[src/rtl/conv_dot_pipe.sv]
// rtl/conv_dot_pipe.sv - pipelined multi-channel dot-product engine with per-beat weight snapshot
// Beats enter S0, flow through product/partial/final-sum stages, and leave through a stallable output register.
module conv_dot_pipe #(
  parameter int DW     = 4,
  parameter int CH     = 2,
  parameter int K      = 16,
  parameter int SIGNED = 0,
  localparam int OW    = 2*DW + $clog2(CH*K)
) (
  input  logic               clk,
  input  logic               rst_n,
  input  logic               in_valid,
  output logic               in_ready,
  input  logic [CH*K*DW-1:0] in_ifm,
  input  logic               weight_valid,
  input  logic [CH*K*DW-1:0] in_weight,
  output logic               out_valid,
  input  logic               out_ready,
  output logic [OW-1:0]      out_ofm
);

  localparam int N  = CH*K;
  localparam int PW = 2*DW;
  localparam int EW = OW - PW;

  logic [N*DW-1:0] w_q;
  logic [N*DW-1:0] ifm_s0;
  logic [N*DW-1:0] wt_s0;
  logic            v0;
  logic            v1;
  logic            v2;
  logic            v3;
  logic [PW-1:0]   prod_d [N];
  logic [PW-1:0]   prod_q [N];
  logic [OW-1:0]   part_d [CH];
  logic [OW-1:0]   part_q [CH];
  logic [OW-1:0]   sum_d;
  logic [OW-1:0]   sum_q;
  logic            stall;

  assign stall    = out_valid & ~out_ready;
  assign in_ready = ~stall;

  // Extending both operands to 2*DW first makes the low 2*DW bits of the product
  // correct for either signedness, so one multiplier shape serves both modes.
  function automatic logic [PW-1:0] mul(input logic [DW-1:0] a, input logic [DW-1:0] b);
    logic [PW-1:0] ax;
    logic [PW-1:0] bx;
    if (SIGNED != 0) begin
      ax = {{DW{a[DW-1]}}, a};
      bx = {{DW{b[DW-1]}}, b};
    end else begin
      ax = {{DW{1'b0}}, a};
      bx = {{DW{1'b0}}, b};
    end
    return ax * bx;
  endfunction

  function automatic logic [OW-1:0] widen(input logic [PW-1:0] p);
    if (SIGNED != 0) return {{EW{p[PW-1]}}, p};
    else             return {{EW{1'b0}}, p};
  endfunction

  always_comb begin
    for (int i = 0; i < N; i++) begin
      prod_d[i] = mul(ifm_s0[i*DW +: DW], wt_s0[i*DW +: DW]);
    end
  end

  always_comb begin
    for (int c = 0; c < CH; c++) begin
      part_d[c] = '0;
      for (int e = 0; e < K; e++) begin
        part_d[c] = part_d[c] + widen(prod_q[c*K + e]);
      end
    end
  end

  always_comb begin
    sum_d = '0;
    for (int c = 0; c < CH; c++) begin
      sum_d = sum_d + part_q[c];
    end
  end

  // Weight register follows weight_valid regardless of stall.
  always_ff @(posedge clk or negedge rst_n) begin
    if (!rst_n) begin
      w_q <= '0;
    end else if (weight_valid) begin
      w_q <= in_weight;
    end
  end

  always_ff @(posedge clk or negedge rst_n) begin
    if (!rst_n) begin
      v0        <= 1'b0;
      v1        <= 1'b0;
      v2        <= 1'b0;
      v3        <= 1'b0;
      ifm_s0    <= '0;
      wt_s0     <= '0;
      sum_q     <= '0;
      out_valid <= 1'b0;
      out_ofm   <= '0;
      for (int i = 0; i < N; i++) prod_q[i] <= '0;
      for (int c = 0; c < CH; c++) part_q[c] <= '0;
    end else if (!stall) begin
      // Snapshot the weights that apply to this beat, including a same-cycle update.
      v0     <= in_valid;
      ifm_s0 <= in_valid ? in_ifm : '0;
      wt_s0  <= in_valid ? (weight_valid ? in_weight : w_q) : '0;

      v1 <= v0;
      for (int i = 0; i < N; i++) prod_q[i] <= v0 ? prod_d[i] : '0;

      v2 <= v1;
      for (int c = 0; c < CH; c++) part_q[c] <= v1 ? part_d[c] : '0;

      v3    <= v2;
      sum_q <= v2 ? sum_d : '0;

      out_valid <= v3;
      out_ofm   <= v3 ? sum_q : '0;
    end
  end

endmodule
[config.mk]
export PLATFORM = asap7
export DESIGN_NAME = conv_dot_pipe
export DESIGN_NICKNAME = d
export VERILOG_FILES = /design/src/rtl/conv_dot_pipe.sv
export SDC_FILE = /design/constraint.sdc
export NUM_CORES = 2
export LEC_CHECK = 0
export ABC_AREA = 0
export ABC_CLOCK_PERIOD_IN_PS = 770
export BUFFER_PORTS_ARGS = -buffer_cell BUFx2_ASAP7_75t_R
export CORE_MARGIN = 1
export CORE_UTILIZATION = 56
export CORNER = TC
export CTS_BUF_LIST = BUFx16f_ASAP7_75t_R
export CTS_CLUSTER_DIAMETER = 15
export CTS_CLUSTER_SIZE = 25
export DETAILED_ROUTE_END_ITERATION = 16
export PLACE_DENSITY = 0.79
export SLEW_MARGIN = 20
export SYNTH_ARGS = -nofsm -noshare
export SYNTH_HDL_FRONTEND = slang
export SYNTH_SLANG_ARGS = --single-unit
[constraint.sdc]
# times in ps, capacitances in fF
create_clock -name clk -period 770 [get_ports clk]
set_clock_uncertainty 10 [all_clocks]
set_input_delay 0 -clock clk [delete_from_list [all_inputs] [get_ports clk]]
set_output_delay 0 -clock clk [all_outputs]
set_load 5 [all_outputs]
==> metrics.txt <==
status=complete, but fails checks; failing checks=negative setup slack; Num CTS Buffers=31; Sw Share=44.6%; placed cells=5,726; vias per cell=7.08; Pre-Repair DR Iteration Count=6; vias in the first global route=46,596; PortBufs=275; Routed WL=15,400 µm; final number of setup-violating endpoints=5; Final TNS setup=-66.9 ps; FP Rows=128; Setup WS post-layout=-31.1 ps; RSZ-0062 raised after global routing=yes; #FFs+latches synth=695; pwr/cell area=6390 nW/µm²; P_sw=2.39 mW; Critical Path RT=821 ps; first-pass GRT wire length=24,000 µm; wire length on M2=5060 µm; Post-Syn Area=679 µm²; Max Clock Freq=1.25 GHz; Ant. Diodes=0; DP HPWL=9620 µm; fraction of layout cells with a size suffix above 1=38.6%; Die Wd=36.8 µm; CP endpoint kind=register; crit path kind=reg2reg; Sequential Power Share=24.9%; static leakage=625 nW; Hold WS=0.939 ps; most common cell after layout, fill and taps aside=BUFx2; post-layout min period=801 ps; Non-Filler Instances=7,100; pre-CTS setup slack=-59.5 ps; worst vdd ir=10,000 µV; Post-Syn Instances=4,647; Core Area=1200 µm²; clk buf depth=3; WL M3=8020 µm; WP data arrival=852 ps; first-iteration detailed-routing DRC count=1,384; CTS clk-pin slew, worst paths=19 ps; CTS root buffer=BUFx16f; I/O pin cnt=276; most frequent cells in the layout=1,548 x BUFx2, 695 x DFFASRHQNx1, 695 x TIEHIx1; Starting Density=56.5%; Final period util=104%; routed len/inst=2.17 µm; Seq/Total Area, Yosys=38.8%; full die area=1360 µm²; Via Count=50,270; Core Util, Final=69.6%; Fin. Hold Viols=0; average size of a mapped cell=0.146 µm²; Die Ht=36.8 µm; Slew @ Worst Pin=280 ps; max-slew violations=0; Slew headroom=12.6%; clock power share=11.8%; DRC=0; H-tree depth=1; M4 Routed Length=2000 µm; Gate power share=63.4%; Max Cap Viol=0; largest net degree at the start of global routing=200; worst min path class=in2reg; GR Util All Layers=13.3%; Synth cell types=42; P&R area growth vs syn=23.3%; CP Max Fanout=3; nets=7,422; CTS sink count=695; RePlAce Congestion=0.589; Final ANT Viol Nets=0; total congestion overflow=0; Startpoint Class=register; internal power=2.96 mW; yosys warns=1; Clock Latency Late Sink=90 ps; TritonCTS clock tree=built
[sequential cells by signal (all words and copies together), names as in the netlist]
register / cells
ifm_s0: 128
sum_q: 13
wt_s0: 128
w_q: 128
v1: 1
part_q: 24
v3: 1
prod_q: 256
out_valid: 1
v0: 1
v2: 1
out_ofm: 13
[final timing paths]
path                                         start                      end  slack [ps]  cells past startpoint
min                                     in_ifm[85]   ifm_s0[85]$_DFFE_PN0N_         0.9                      7
min in group asynchronous                    rst_n     sum_q[3]$_DFFE_PN0N_          13                      7
max in group asynchronous                    rst_n       w_q[121]$_DFF_PN0_         460                     10
min reg2reg                prod_q[128]$_DFFE_PN0N_  prod_q[128]$_DFFE_PN0N_          46                      1
max reg2reg                prod_q[202]$_DFFE_PN0N_   part_q[23]$_DFFE_PN0N_         -31                     17
max                        prod_q[202]$_DFFE_PN0N_   part_q[23]$_DFFE_PN0N_         -31                     17
[routing by layer]
metal | track usage (%) | part of all wire [%]
M2 | 32.7 | 33
M3 | 28.2 | 52
M4 | 2.60 | 13
M5 | 1.61 | 2.2
M6 | 0 | 0.0065
M7 | 0 | 0.013
[metrics by stage]
stage	cell area, µm²	total power, mW
after CTS	822	5.23
after global routing	837	5.53
after floorplan	709	3.86
final	837	5.34
after detailed placement	724	4.26
after global placement	724	4.23
[cells in the mapped netlist]
master       instances  area [µm²]
XOR2x2              54        8.66
MAJx2               80        10.5
OA22x2              62        9.04
OA21x2             134        13.7
XOR2x1               1       0.175
NOR2x1             415        36.3
BUFx6f               7        1.02
AND2x2              96        8.40
NAND2x1            178        15.6
OR2x2              168        14.7
AOI21x1              5       0.583
OR4x1               33        3.37
FAx1               383        78.2
OR2x6                1       0.175
AO221x1              7        1.02
XNOR2x1             26        4.55
BUFx2              211        15.4
AND3x1             231        20.2
OR3x1              153        13.4
OAI22x1            109        15.9
XNOR2x2            263        42.2
INVx1              680        29.7
AO21x2               1       0.102
AOI211x1             2       0.350
INVx2                1      0.0583
AO21x1             295        25.8
BUFx3               35        3.06
TIEHIx1              1      0.0437
AO22x1             133        17.5
AO31x2              31        7.23
OAI21x1            123        14.3
AO211x2              1       0.233
AO32x1               3       0.350
OA211x2             10        1.17
NOR3x1               1       0.160
DFFASRHQNx1        695         263
OA33x2               2       0.292
AO22x2               2       0.292
AOI22x1              1       0.146
AND5x2               1       0.292
AND4x1               4       0.408
OR3x2                8       0.816
[critical path, stage by stage (launching register included)]
cell         delay [ps]
DFFASRHQNx1          67
INVx2                15
FAx1                 73
FAx1                 80
FAx1                 61
INVx1                20
FAx1                 64
FAx1                 71
FAx1                 63
OR4x1                49
INVx2                13
FAx1                 32
AOI22x1              28
AO221x1              35
AND4x1               33
AOI211x1             13
XNOR2x2              31
OAI22x1              14
[layout make-up]
cell class	count	area (µm²)
fill	5364	365
clock inverter	3	0.160
inverter	681	30.1
clock buffer	31	9.94
tap	321	9.36
tie	695	30.4
multi-input combinational	3017	366
sequential	695	263
timing repair buffer	1657	127
[what timing repair did]
action	CTS	global route
endpoints found under the setup margin	14	16
setup buffers	32	25
gates cloned	0	0
pin swaps	62	56
endpoints found under the hold margin	576	135
hold buffers	1161	115
[power by group through the flow]
stage,clock network [mW],logic (mW),registers (mW)
final,0.629,3.39,1.33
after global routing,0.657,3.53,1.34
after CTS,0.630,3.27,1.33
after detailed placement,0,2.91,1.34
after global placement,0,2.89,1.34
after floorplan,0,2.62,1.25
[logic make-up (layout without fill, tap and decap cells)]
kind of cell	after synthesis	in the layout	synth area share, %
other	1	695	0.00644
DFF	695	695	38.8
xor gates and xnor gates	344	344	8.19
adders and majority gates	463	463	13.1
AOI/OAI and AO/OA	921	921	15.9
and+or+nand+nor	1289	1289	16.8
buffers and inverters	934	2372	7.26
Note: power is estimated with default switching activity, not from simulation.
